<file path="src/rtl/apb_cmd_scheduler.sv">
// Command scheduler: parses header/data packets from the command FIFO, dispatches them
// to one of four APB channel engines, and round-robin merges read responses to the return FIFO.
module apb_cmd_scheduler #(
  parameter int TIMEOUT = 64,
  parameter int CNT_W   = 8
) (
  input  logic         clk,
  input  logic         rst_n,
  input  logic         empty,
  input  logic [31:0]  rdata,
  output logic         rdata_en,
  output logic [3:0]   cmd_vld,
  input  logic [3:0]   cmd_rdy,
  output logic         cmd_write,
  output logic [23:0]  cmd_addr,
  output logic [31:0]  cmd_wdata,
  input  logic [3:0]   rsp_vld,
  input  logic [127:0] rsp_data,
  output logic [3:0]   rsp_ack,
  input  logic         full,
  output logic         wdata_vld,
  output logic [31:0]  wdata,
  output logic         err_pkt,
  output logic         err_timeout
);

  typedef enum logic [2:0] {S_IDLE, S_HDR, S_DPOP, S_DAT, S_ISSUE} state_e;

  localparam logic [CNT_W-1:0] TO_LAST = CNT_W'((TIMEOUT == 0) ? 0 : TIMEOUT - 1);

  state_e      state_q;
  logic [1:0]  ch_q;
  logic [23:0] pend_addr_q;
  logic [CNT_W-1:0] cnt_q;
  logic        cmd_write_q;
  logic [23:0] cmd_addr_q;
  logic [31:0] cmd_wdata_q;
  logic        err_pkt_q;
  logic        err_timeout_q;

  logic [3:0]  ch_onehot;
  logic        ch_ready;
  state_e      hdr_next;

  // Header decision rules, shared by HDR and by DAT when a header shows up in place of data.
  always_comb begin
    hdr_next = S_IDLE;
    if (!rdata[0] && rdata[2]) begin
      hdr_next = rdata[1] ? S_DPOP : S_ISSUE;
    end
  end

  assign ch_onehot = 4'b0001 << ch_q;
  assign ch_ready  = |(cmd_rdy & ch_onehot);
  assign rdata_en  = !empty && ((state_q == S_IDLE) || (state_q == S_DPOP));
  assign cmd_vld   = (state_q == S_ISSUE) ? (cmd_rdy & ch_onehot) : 4'b0000;

  always_ff @(posedge clk or negedge rst_n) begin
    if (!rst_n) begin
      state_q       <= S_IDLE;
      ch_q          <= 2'd0;
      pend_addr_q   <= '0;
      cnt_q         <= '0;
      cmd_write_q   <= 1'b0;
      cmd_addr_q    <= '0;
      cmd_wdata_q   <= '0;
      err_pkt_q     <= 1'b0;
      err_timeout_q <= 1'b0;
    end else begin
      err_pkt_q     <= 1'b0;
      err_timeout_q <= 1'b0;
      case (state_q)
        S_IDLE: if (!empty) state_q <= S_HDR;
        S_HDR, S_DAT: begin
          if ((state_q == S_DAT) && rdata[0]) begin
            cmd_write_q <= 1'b1;
            cmd_addr_q  <= pend_addr_q;
            cmd_wdata_q <= {1'b0, rdata[31:1]};
            state_q     <= S_ISSUE;
          end else begin
            // In DAT this branch means the data word is missing: flag it and treat the word as a header.
            err_pkt_q   <= rdata[0] || (state_q == S_DAT);
            ch_q        <= rdata[4:3];
            pend_addr_q <= rdata[31:8];
            if (hdr_next == S_ISSUE) begin
              cmd_write_q <= 1'b0;
              cmd_addr_q  <= rdata[31:8];
            end
            state_q <= hdr_next;
          end
        end
        S_DPOP: if (!empty) state_q <= S_DAT;
        S_ISSUE: begin
          if (ch_ready) begin
            cnt_q   <= '0;
            state_q <= S_IDLE;
          end else if ((TIMEOUT != 0) && (cnt_q == TO_LAST)) begin
            err_timeout_q <= 1'b1;
            cnt_q         <= '0;
            state_q       <= S_IDLE;
          end else if (TIMEOUT != 0) begin
            cnt_q <= cnt_q + 1'b1;
          end
        end
        default: state_q <= S_IDLE;
      endcase
    end
  end

  assign cmd_write   = cmd_write_q;
  assign cmd_addr    = cmd_addr_q;
  assign cmd_wdata   = cmd_wdata_q;
  assign err_pkt     = err_pkt_q;
  assign err_timeout = err_timeout_q;

  // Response arbiter
  logic [1:0]  ptr_q;
  logic [3:0]  ack_prev_q;
  logic        wdata_vld_q;
  logic [31:0] wdata_q;
  logic [3:0]  req;
  logic        grant_any;
  logic [1:0]  grant_idx;
  logic [1:0]  scan_idx;
  logic [31:0] rsp_word [4];

  for (genvar gi = 0; gi < 4; gi++) begin : g_rsp_word
    assign rsp_word[gi] = rsp_data[32*gi +: 32];
  end

  // A channel just acked still shows rsp_vld for one cycle; mask it so it is not granted twice.
  assign req = full ? 4'b0000 : (rsp_vld & ~ack_prev_q);

  always_comb begin
    grant_any = 1'b0;
    grant_idx = ptr_q;
    scan_idx  = ptr_q;
    for (int k = 0; k < 4; k++) begin
      scan_idx = ptr_q + 2'(k);
      if (!grant_any && req[scan_idx]) begin
        grant_any = 1'b1;
        grant_idx = scan_idx;
      end
    end
  end

  assign rsp_ack = grant_any ? (4'b0001 << grant_idx) : 4'b0000;

  always_ff @(posedge clk or negedge rst_n) begin
    if (!rst_n) begin
      ptr_q       <= 2'd0;
      ack_prev_q  <= 4'b0000;
      wdata_vld_q <= 1'b0;
      wdata_q     <= '0;
    end else begin
      ack_prev_q  <= rsp_ack;
      wdata_vld_q <= grant_any;
      if (grant_any) begin
        ptr_q   <= grant_idx + 2'd1;
        wdata_q <= rsp_word[grant_idx];
      end
    end
  end

  assign wdata_vld = wdata_vld_q;
  assign wdata     = wdata_q;

endmodule

</file>
<file path="config.mk">
export PLATFORM = asap7
export DESIGN_NAME = apb_cmd_scheduler
export DESIGN_NICKNAME = d
export VERILOG_FILES = /design/src/rtl/apb_cmd_scheduler.sv
export SDC_FILE = /design/constraint.sdc
export NUM_CORES = 1
export LEC_CHECK = 0
export BUFFER_PORTS_ARGS = -buffer_cell BUFx2_ASAP7_75t_R
export CORE_ASPECT_RATIO = 1.2
export CORE_MARGIN = 2.5
export CORE_UTILIZATION = 45
export CORNER = TC
export CTS_CLUSTER_SIZE = 40
export DETAILED_ROUTE_END_ITERATION = 12
export HOLD_SLACK_MARGIN = 15.0
export PLACE_DENSITY = 0.85
export SYNTH_ARGS = -nofsm -noshare
export SYNTH_HDL_FRONTEND = slang
export SYNTH_SLANG_ARGS = --single-unit
export TNS_END_PERCENT = 50
</file>
<file path="constraint.sdc">
# times in ps, capacitances in fF
create_clock -name clk -period 280 [get_ports clk]
set_clock_uncertainty 5 [all_clocks]
set_input_delay 14 -clock clk [delete_from_list [all_inputs] [get_ports clk]]
set_output_delay 14 -clock clk [all_outputs]
set_load 0.5 [all_outputs]
</file>
* Word-level counts from Yosys, hierarchy flattened
Index checks and enable logic that the tools add are counted.
Storage, ports and cells: ROM bits 0, RAM bits 0, memories 0, bits in latches 0, flip-flop bits (word level) 134
Operators by class: reduce and logical (&&, ||, !) cells 21, shift-type cells 2, $add $sub $neg 5, muxes and demuxes 40, bitwise gates (word level) 5, divide/modulo/power cells 0, $lt $le $gt $ge 5, eq/ne operators 9, multiply operators 0
Operators by type and width (count):
- 32-bit binary-select mux with 2-bit select | 1
- 32-bit 2-to-1 mux | 2
- 24-bit 2-to-1 mux | 2
- 3-bit 2-to-1 mux | 7
- 8-bit 2-to-1 mux | 2
- 1-bit 2-to-1 mux | 15
- 2-bit by 3-bit less-than comparator with 1-bit output (second input constant) | 4
- 4-bit 2-to-1 mux | 3
- 3-bit case mux with 4 select lines | 1
- 8-bit by 1-bit adder with 8-bit output (second input constant) | 1
- 4-bit bitwise AND | 2
- 1-bit binary-select mux with 2-bit select | 4
- 8-bit by 6-bit == test with 1-bit output (second input constant) | 1
- 1-bit by 2-bit left shift with 4-bit output (first input constant) | 2
- 3-bit by 2-bit == test with 1-bit output (second input constant) | 2
- 3-bit == test (second input constant) | 2
- 1-bit logical AND | 6
- 2-bit 2-to-1 mux | 3
- 2-bit AND reduction | 3
- 1-bit logical NOT | 5
- 2-bit by 1-bit adder with 2-bit output (second input constant) | 2
- 2-bit adder (second input constant) | 2
- 2-bit inequality test (second input constant) | 2
- 4-bit NOT | 1
- other kinds (11) | 12

* Logic depth before layout (Yosys ltp)
Gate-level depths: netlist (run 1).
depth in word-level cells 19, gate-level depth with buffers 9, depth with buffers taken out 7

* Worst setup path after synthesis (run 1)
No wires, ideal clock.
path type register to register, from reg ptr_q[0], to reg wdata_q[26], in the netlist wdata[26], data arrival time 301.5 ps, period minus slack after synthesis 325.5 ps, cell stages (with the launch flop) 10, path buffers 2, setup slack -45.5 ps, library setup time 19.0 ps, cells stage by stage DFFASRHQNx1 AND3x1 AO21x1 AND2x2 OA33x2 NAND2x1 BUFx3 BUFx6f AO221x1 AO31x2
Between the ends: cells in the longest elaborated chain, start to end 16, elaborated cells on any way between the ends 28, classes of those cells add/sub (3); mux (18); bitwise (1); reduce/logical (6)
RTL lines:
- start, declared | line 117 | logic [1:0] ptr_q;
- start signal, assigned | line 159 | ptr_q <= grant_idx + 2'd1;
- parallel branches: the longest is 16 deep, another holds 2-bit by 1-bit adder with 2-bit output
- end signal, assigned | line 160 | wdata_q <= rsp_word[grant_idx];
- end, declared | line 120 | logic [31:0] wdata_q;
Several ways; the timed one is not identified. The select of a mux whose other input is x is not followed. A chain may end at the register's enable or synchronous reset.

* Worst setup path after layout (run 1)
from reg ptr_q[0], to out rsp_ack[1]
Between the ends: cells in the longest elaborated chain, start to end 14, elaborated cells on any way between the ends 26, classes of those cells add/sub (3); shift (1); mux (16); reduce/logical (6)
RTL lines:
- parallel branches: the longest is 13 deep, another holds 2-bit by 1-bit adder with 2-bit output
- 4-bit 2-to-1 mux * | line 147 | assign rsp_ack = grant_any ? (4'b0001 << grant_idx) : 4'b0000;
- end, declared | line 19 | output logic [3:0] rsp_ack,
Every way passes the cells marked *. The select of a mux whose other input is x is not followed.

==> results of run 1 <==
[power by group through the flow]
stage	Combinational (mW)	Clock (mW)	Sequential, mW
floorplan	1.30	0	1.07
global placement	1.71	0	1.08
detailed placement	1.73	0	1.08
CTS	2.04	0.562	1.07
global route	2.36	0.577	1.10
finish	2.31	0.557	1.09
[cell families after synthesis]
logic type | after synthesis
xor+xnor | 2
simple gates | 207
other cells | 2
compound gates | 262
buf+inv | 172
flops | 134
[cells in the final DEF (no fill, tap or decap), drive strengths merged, types with 4 or more instances in the layout]
cell / count
AND2: 70
AND3: 12
AND4: 10
AO21: 98
AO221: 33
AO31: 32
AO32: 35
AOI21: 26
BUF: 902
DFFASRHQN: 134
INV: 118
NAND2: 38
NOR2: 63
OA21: 6
OA211: 25
OAI21: 4
OR2: 6
OR3: 6
TIEHI: 134
[area by class of cell]
type	instances	area [µm²]	area share (%)
multi-input combinational	471	51.7	27.0
tap	126	3.67	1.92
sequential	134	50.8	26.5
tie	135	5.90	3.08
clock buffer	20	3.82	2.00
clock inverter	12	1.55	0.807
inverter	108	4.75	2.48
timing repair buffer	882	69.2	36.2
[through the flow]
stage	cells	total power [mW]	setup TNS (ps)
finish	1888	3.96	-3974
global route	1888	4.05	-4223
CTS	1613	3.67	-2849
detailed placement	1290	2.82	-1642
global placement	1290	2.79	-1460
floorplan	912	2.37	-2017
[registers in the layout (all words and copies together) (netlist names)]
name / cells
cmd_wdata: 31
ch_q: 2
ptr_q: 2
err_timeout: 1
wdata: 32
cnt_q: 8
cmd_addr: 24
wdata_vld: 1
cmd_write: 1
err_pkt: 1
ack_prev_q: 4
pend_addr_q: 24
state_q: 3
[metal layers]
metal  vias to the layer above  GRT usage, %  wire length, µm
M1                        4480             -                -
M2                        6592          19.8             1310
M3                        1759          22.2             2310
M4                         287          8.05             1020
M5                           4          2.65              255
M6                           0             0                1
M7                           -             0                0
[critical path, stage by stage, from the launching register on]
cell and delay, ps:
DFFASRHQNx1 70, INVx1 24, AO21x1 31, AND2x2 22, OA33x2 54, NAND2x2 23, BUFx12f 22, AND4x1 35
BUFx3 21
[repair_timing]
item | CTS | global route
gates cloned | 8 | 4
endpoints found under the setup margin | 70 | 96
setup buffers | 13 | 8
resized for setup | 35 | 28
pin swaps | 11 | 19
hold buffers | 270 | 264
hold endpoints to repair | 260 | 39
[final timing paths]
check	startpoint	depth (start not counted)	to
min in group asynchronous	rst_n	7	pend_addr_q[2]
worst max register to register	ptr_q[0]	11	wdata[13]
max in group asynchronous	rst_n	7	wdata[12]
worst min-delay path	rdata[0]	5	cmd_addr[1]
worst min register to register	pend_addr_q[0]	1	cmd_addr[0]
worst max-delay path	ptr_q[0]	8	rsp_ack[1]
==> summary.md, run 1 <==
| Metric | Value |
|---|---|
| Avg WL per Cell | about 2.6 µm |
| Flop-to-flop setup slack | -110 ps |
| CTS tree | built |
| CTS buffer count | 17 |
| Peak Freq | around 2500 MHz |
| Int Power | between 2 and 2.5 mW |
| WP data required | about 260 ps |
| Tcrit/Tclk final | 145% |
| Async SR Flop Fraction | 100% |
| Setup violations, final | 48 |
| Synthesized flop and latch total | ~130 |
| First-pass GRT wire length | about 6000 µm |
| Final Instance Area | 191 µm² |
| Violated checks | setup timing |
| H-tree Lvls | 4 |
| Pleak | 147 nW |
| Hold WS | 17.6 ps |
| Post-Syn Area | roughly 110 µm² |
| Post-Place Cell Area | between 100 and 150 µm² |
| First-pass DRT Iterations | 4 |
| 1st-iter DRT viols | 420 |
| Largest family of logic cells by synthesized area | compound AO/OA/AOI/OAI gates |
| Peak supply drop | ~10 mV |
| Top-count cell post-synth | DFFASRHQNx1 |
| Final hold violation count | 0 |
| Number of distinct library cells after synthesis | 30 |
| Seq pwr share | roughly 28% |
| GRT Total Usage | roughly 11% |
| Vias in the first global route | slightly above 10000 |
| Post-synthesis xor/xnor area fraction | 0.287% |
| Post-synth top cells | DFFASRHQNx1, INVx1, AO21x1 |
| Area of the core | about 240 µm² |
| Pre-CTS setup slack | -44.3 ps |
| Initial cell density of the core | 45.9% |
| Routed Wire Length | ~4900 µm |
| Setup ws final | -126 ps |
| Fraction of layout cells with a size suffix above 1 | about 60% |
| Tightest Pin Transition | ~170 ps |
| I/O Pins | 273 |
| CP Capture Type | output port |
| Post-synthesis simple-gate area fraction | between 10% and 20% |
| Rel. slew slack | between 40% and 50% |
| Syn Area/Cell | around 0.14 µm² |
| Synth top area cells | DFFASRHQNx1, AO21x1, AO31x2 |
| Comb power frac | between 50% and 60% |
| Rows | between 60 and 70 |
| Sw Pwr | 1.48 mW |
| Clock share of power | 14.1% |
| Largest net degree at the start of global routing | 66 |
| CP Launch Type | flop |
| Clock slew at reported path FFs | 15 ps |
| Overflow after GRT | 0 |
| Drt via density | approximately 7.0 |
| Setup Crit Path Kind | flop to output port |
| Final Max Tran Viols | 0 |
| Clock Root Buffer | BUFx4 |
| Seq/Total Area, Yosys | a little under half |
| Hold Path Class | primary input to flop |
| Adder-Cell Fraction of Synth Area | 0% |
| Die W | 19.4 µm |
| Via Count | about 13000 |
| Port Buf Inserts | 271 |
| Final HPWL DP | around 2400 µm |
| Top cell type's share of synthesized area | between 40% and 50% |
| Die height | ~22 µm |
| RSZ-0062 raised after global routing | yes |
| Post-synth top flop | DFFASRHQNx1 |
| Fill count | 760 |
| Max-Cap Viols | 0 |
| Syn Inst Count | 779 |
| Skew-Pair Late Insertion Delay | roughly 84 ps |
| Synth area leader | DFFASRHQNx1 |
| Power density over the cells | around 21000 mW/mm² |
| Synth warnings | 1 |
| ANT nets after route | 0 |
| DRC Markers | 0 |
| Final nets | just under 2000 |
| Worst Path Max Fanout | 4 |
| CP arrival | 387 ps |
| Min Tclk post-route | just over 400 ps |
| Status | finished, violations left |
| P&R area growth vs syn | 71.3% |
| Layout Utilization | about four fifths |
| DIE AREA | about 430 µm² |
| Clock Sinks | ~130 |
| Clock buffer depth | 2 |
| Routability Congestion | between 0.5 and 0.6 |
| Sw Ratio | between 30% and 40% |
| Antenna fix cells | 0 |
| Compound-Gate Fraction of Synth Area | 29.0% |
(Power assumes the default switching activity.)
==> run 2, diff against run 1 <==
ABC_AREA = 1   (was not set)
PLACE_DENSITY = 0.81   (was 0.85)
clock period = 460 ps   (was 280 ps; I/O delays follow)
==> summary.md, run 2 <==
| Metric | Value |
|---|---|
| Status | finished, violations left |
| Violated checks | setup timing |
| CTS buffer count | 17 |
| Min Tclk post-route | between 400 and 500 ps |
| P&R area growth vs syn | 60.0% |
| Final hold violation count | 0 |
| Post-synth top cells | NAND2x1, DFFASRHQNx1, INVx1 |
| Fraction of layout cells with a size suffix above 1 | between 40% and 50% |
| Post-Syn Area | 129 µm² |
| Port Buf Inserts | 271 |
| Pre-CTS setup slack | about 23 ps |
| Async SR Flop Fraction | 100% |
| Synth top area cells | DFFASRHQNx1, NAND2x1, OAI21x1 |
| Die height | 23.6 µm |
| Drt via density | 6.55 |
| Routability Congestion | between 0.5 and 0.6 |
| Final Max Tran Viols | 0 |
| Die W | 20.5 µm |
| DIE AREA | ~480 µm² |
| Setup ws final | -15.2 ps |
| Max stage delay cell, worst path | DFFASRHQNx1 |
| Number of distinct library cells after synthesis | 29 |
| Rel. slew slack | 46.6% |
| Syn Area/Cell | 0.133 µm² |
| Top cell type's share of synthesized area | 39.3% |
| DRC Markers | 0 |
| Max reg flops | 32 |
| Overflow after GRT | 0 |
| Setup Crit Path Kind | flop to output port |
| Crit-path most repeated cell | BUFx3 |
| Critical path's largest stage delay | approximately 75 ps |
| 1st-iter DRT viols | around 260 |
| Skew-Pair Late Insertion Delay | approximately 86 ps |
| Clock buffer depth | 2 |
| Tcrit/Tclk final | 103% |
| Most frequent cells in the layout | BUFx2, NAND2x1, DFFASRHQNx1, TIEHIx1, INVx1 |
| Tightest Pin Transition | 171 ps |
| Hold Path Class | primary input to async pin |
| M2 Wirelength | 1330 µm |
| First-pass GRT wire length | between 6000 and 7000 µm |
| First-pass DRT Iterations | 4 |
| WP data required | 432 ps |
| H-tree Lvls | 4 |
| Most common cell after layout, fill and taps aside | BUFx2 |
| CP Launch Type | flop |
| Clock slew at reported path FFs | 17 ps |
| Clock Sinks | 134 |
| Top delay family on crit path | buffers and inverters |
| Multi-input gate area | 67.3 µm² |
| Worst-path cell chain | INVx3, BUFx6f, OAI21x1, AOI21x1, OAI22x1, BUFx3, NOR2x1, INVx2, BUFx3, AND3x1, BUFx3 |
| Max-Cap Viols | 0 |
| Antenna fix cells | 0 |
| Via Count | 13600 |
| Initial cell density of the core | 45.7% |
| FF+latch area | between 50 and 60 µm² |
| ANT nets after route | 0 |
| Final std cells w/o fill | just over 2000 |
| Synthesized flop and latch total | around 130 |
| Peak Freq | between 2000 and 2500 MHz |
| Top-count cell post-synth | NAND2x1 |
| Seq/Total Area, Yosys | 39.3% |
| Syn Inst Count | ~970 |
| Worst Path Max Fanout | 13 |
| DP Cell Count | 1472 |
| Routed Wire Length | roughly 4800 µm |
| CTS tree | built |
| Avg WL per Cell | 2.33 µm |
| Setup violations, final | 7 |
| Final nets | 2098 |
| CP arrival | around 450 ps |
| Vias in the first global route | between 10000 and 15000 |
| Synth warnings | 1 |
| Largest net degree at the start of global routing | 80 |
| Clock Root Buffer | BUFx4 |
| GRT Total Usage | ~9.9% |
| Rows | 68 |
| CP Capture Type | output port |
| Final HPWL DP | 2580 µm |
| Area of the core | 283 µm² |
| M3 routed WL | roughly 2400 µm |
| I/O Pins | around 270 |
| Post-synth top flop | DFFASRHQNx1 |
| Fill count | approximately 1000 |
| Synth area leader | DFFASRHQNx1 |
| Worst path bufs/invs | 6 |
| RSZ-0062 raised after global routing | yes |
| DR WL M4 | between 900 and 1000 µm |
==> run 2: cell count changes after synthesis, sizes merged, moves of 25 or more <==
cell / before / now
NAND2: 38 / 163
OAI21: 4 / 113
NAND3: 0 / 67
AND2: 70 / 13
NOR2: 63 / 119
AO221: 33 / 0
AO31: 32 / 0
INV: 108 / 139
AO32: 35 / 6
OA211: 25 / 0
==> run 2: tightest hold or removal path: cells and delay by family <==
family,cells,cell delay (ps)
buffers and inverters,6,115
==> run 2: cell type report <==
| cell class | count | share of cell area, % |
|---|---|---|
| multi-input cells | 635 | 32.5 |
| tie cells | 135 | 2.86 |
| inverters | 139 | 3.05 |
| well taps | 136 | 1.92 |
| clock inverters | 11 | 0.719 |
| repair buffers | 864 | 32.4 |
| clock buffers | 21 | 1.95 |
| flip-flops and latches | 134 | 24.6 |
==> run 2: kinds of logic (layout without fill, tap and decap cells) <==
kind of cell | Yosys count | after routing | synth area share [%]
buf+inv | 200 | 1035 | 9.16
flops | 134 | 134 | 39.3
xor+xnor | 2 | 2 | 0.248
compound gates | 243 | 243 | 20.8
simple gates | 390 | 390 | 30.5
other cells | 2 | 135 | 0.0677
==> run 2: path summary, 6_finish.rpt <==
kind	startpoint	end	slack [ps]	cells past startpoint
worst max-delay path	ptr_q[0]	rsp_ack[3]	-15	11
worst min-delay path	rst_n	cmd_wdata[1]	15	6
worst max register to register	ptr_q[0]	wdata[21]	-14	16
worst min register to register	pend_addr_q[7]	cmd_addr[7]	54	1
max in group asynchronous	rst_n	cmd_wdata[13]	362	6
min in group clk	rsp_data[43]	wdata[11]	19	7
==> run 2: per-stage QoR <==
step	TNS [ps]	cell area, µm²	hold slack [ps]	utilization [%]
floorplan	0	135	-3.16	-
detailed placement	0	156	43.2	55.3
global route	-219	207	14.4	73.2
CTS	-35.2	189	-28.0	66.7
finish	-78.9	207	15.3	73.2
global placement	0	156	42.9	55.3
==> run 2: repair_timing <==
action	CTS	global route
setup endpoints to repair	4	27
hold buffers	309	232
setup buffers	24	4
endpoints found under the hold margin	171	36
pin swaps	13	14
gates cloned	3	2
==> run 2: metal layers <==
layer  up-vias  part of all wire [%]  track usage, %
M4         190                    19            6.53
M3        1490                    49            19.8
M2        7051                    28            19.6
M5           0                   4.5            2.44
M1        4868                     -               -
M6           0                     0               0
M7           -                     0               0
Power of run 2 is not shown: default switching activity piles up to over one toggle a cycle in this logic, so the estimate is an artifact.
==> run 3, diff against run 2 <==
CORE_MARGIN = 0.75   (was 2.5)
SKIP_CTS_REPAIR_TIMING = 1   (was not set)
==> summary.md, run 3 (synthesis gave the netlist of run 2 again) <==
| Metric | Value |
|---|---|
| Rel. slew slack | around a third |
| CP arrival | 445 ps |
| DIE AREA | about 340 µm² |
| ANT nets after route | 0 |
| Worst reg-to-reg path cell count | 13 |
| Avg WL per Cell | around 1.9 µm |
| Max-Cap Viols | 0 |
| Most common cell after layout, fill and taps aside | BUFx2 |
| Area of the core | 284 µm² |
| CTS buffer count | 17 |
| Layout Utilization | between 60% and 70% |
| Vias in the first global route | 9300 |
| Drt via density | 6.36 |
| Skew-Pair Late Insertion Delay | about 86 ps |
| CTS tree | built |
| 1st-iter DRT viols | 219 |
| Die height | approximately 20 µm |
| P&R area growth vs syn | 44.6% |
| Tightest Pin Transition | 209 ps |
| First-pass DRT Iterations | 5 |
| Fill count | ~1200 |
| Setup violations, final | 5 |
| Min Tclk post-route | 473 ps |
| Worst Path Max Fanout | 4 |
| H-tree Lvls | 4 |
| Initial cell density of the core | 45.6% |
| Final Max Tran Viols | 0 |
| Routed Wire Length | approximately 3600 µm |
| Setup Crit Path Kind | flop to output port |
| Max reg flops | 32 |
| Tcrit/Tclk final | 103% |
| Hold WS | -27.1 ps |
| Setup ws final | -12.6 ps |
| I/O Pins | 273 |
| RSZ-0062 raised after global routing | yes |
| Hold Path Class | primary input to flop |
| Multi-input gate area | roughly 67 µm² |
| Die W | ~17 µm |
| Final nets | around 1900 |
| DRC Markers | 0 |
| CP endpoint | rsp_ack[3] |
| CP Capture Type | output port |
| Overflow after GRT | 0 |
| Crit Reg-Reg Startpoint | ptr_q[0] |
| CP startpoint | ptr_q[0] |
| CP Launch Type | flop |
| Port Buf Inserts | between 200 and 300 |
| Routability Congestion | between 0.5 and 0.6 |
| Fraction of layout cells with a size suffix above 1 | a little over 40% |
| FF+latch area | approximately 51 µm² |
| Clock buffer depth | 2 |
| Clock Sinks | between 100 and 150 |
| Final HPWL DP | about 2100 µm |
| Status | finished, violations left |
| Peak Freq | about 2100 MHz |
| WP data required | around 430 ps |
| Critical R2R Capture | wdata[20] |
| Most frequent cells in the layout | BUFx2, NAND2x1, DFFASRHQNx1, TIEHIx1, INVx1 |
| Antenna fix cells | 0 |
| Final hold violation count | 32 |
| Clock Root Buffer | BUFx4 |
| Via Count | 11700 |
| Violated checks | hold timing, setup timing |
| Clock slew at reported path FFs | 16 ps |
| Flop-to-flop setup slack | -0.3 ps |
| GRT Total Usage | 10.0% |
| First-pass GRT wire length | ~4500 µm |
| Rows | 68 |
| Largest net degree at the start of global routing | 94 |
==> run 3: cell count changes in the layout (fill, tap and decap cells not counted), sizes merged <==
| cell | change |
|---|---|
| BUF | -237 |
| CKINVDC | -2 |
==> run 3: worst min-delay path by stage <==
stage                 start             to  slack, ps  cells after the start
4_1_cts            rdata[4]   cmd_wdata[3]        -49                      2
2_1_floorplan         rst_n  ack_prev_q[0]         -3                      0
3_3_place_gp       rdata[7]   cmd_wdata[6]         43                      2
3_5_place_dp       rdata[6]   cmd_wdata[5]         44                      2
5_1_grt        rsp_data[86]      wdata[22]        -30                      5
6_report       rsp_data[86]      wdata[22]        -27                      5
==> run 3: worst max-delay path, stage by stage (launching register included) <==
cell,delay [ps]
DFFASRHQNx1,76
XOR2x2,53
INVx3,14
AOI21x1,27
NOR2x2,22
BUFx6f,24
NAND3x2,14
AOI21x1,14
OAI21x1,22
NAND2x2,22
BUFx16f,28
AND3x4,24
BUFx6f,17
==> run 3: area by class of cell <==
type,count,share of cell area (%)
inverters,139,3.36
well taps,136,2.12
multi-input cells,635,35.9
clock inverters,8,0.413
clock buffers,23,2.34
repair inverters,1,0.0468
flip-flops and latches,134,27.2
tie cells,135,3.16
repair buffers,625,25.5
==> run 3: per-stage QoR <==
| step | setup slack (ps) | setup TNS [ps] | hold WS, ps | instances | instance area (µm²) |
|---|---|---|---|---|---|
| after CTS | -67.8 | -175 | -48.8 | 1505 | 161 |
| after floorplan | 56.8 | 0 | -3.16 | 1104 | 135 |
| after global placement | 20.1 | 0 | 43.4 | 1474 | 156 |
| after detailed placement | 12.9 | 0 | 44.2 | 1474 | 156 |
| after global routing | -30.4 | -192 | -30.2 | 1836 | 187 |
| final | -12.6 | -30.7 | -27.1 | 1836 | 187 |
==> run 3: routing by layer <==
| layer | global-route usage (%) | wire [µm] | vias up |
|---|---|---|---|
| M1 | - | - | 4393 |
| M2 | 21.4 | 1110 | 6179 |
| M3 | 19.9 | 1820 | 973 |
| M4 | 5.63 | 519 | 135 |
| M5 | 2.43 | 112 | 0 |
| M6 | 0 | 0 | 0 |
| M7 | 0 | 0 | - |
Power of run 3 is left out for the same reason.
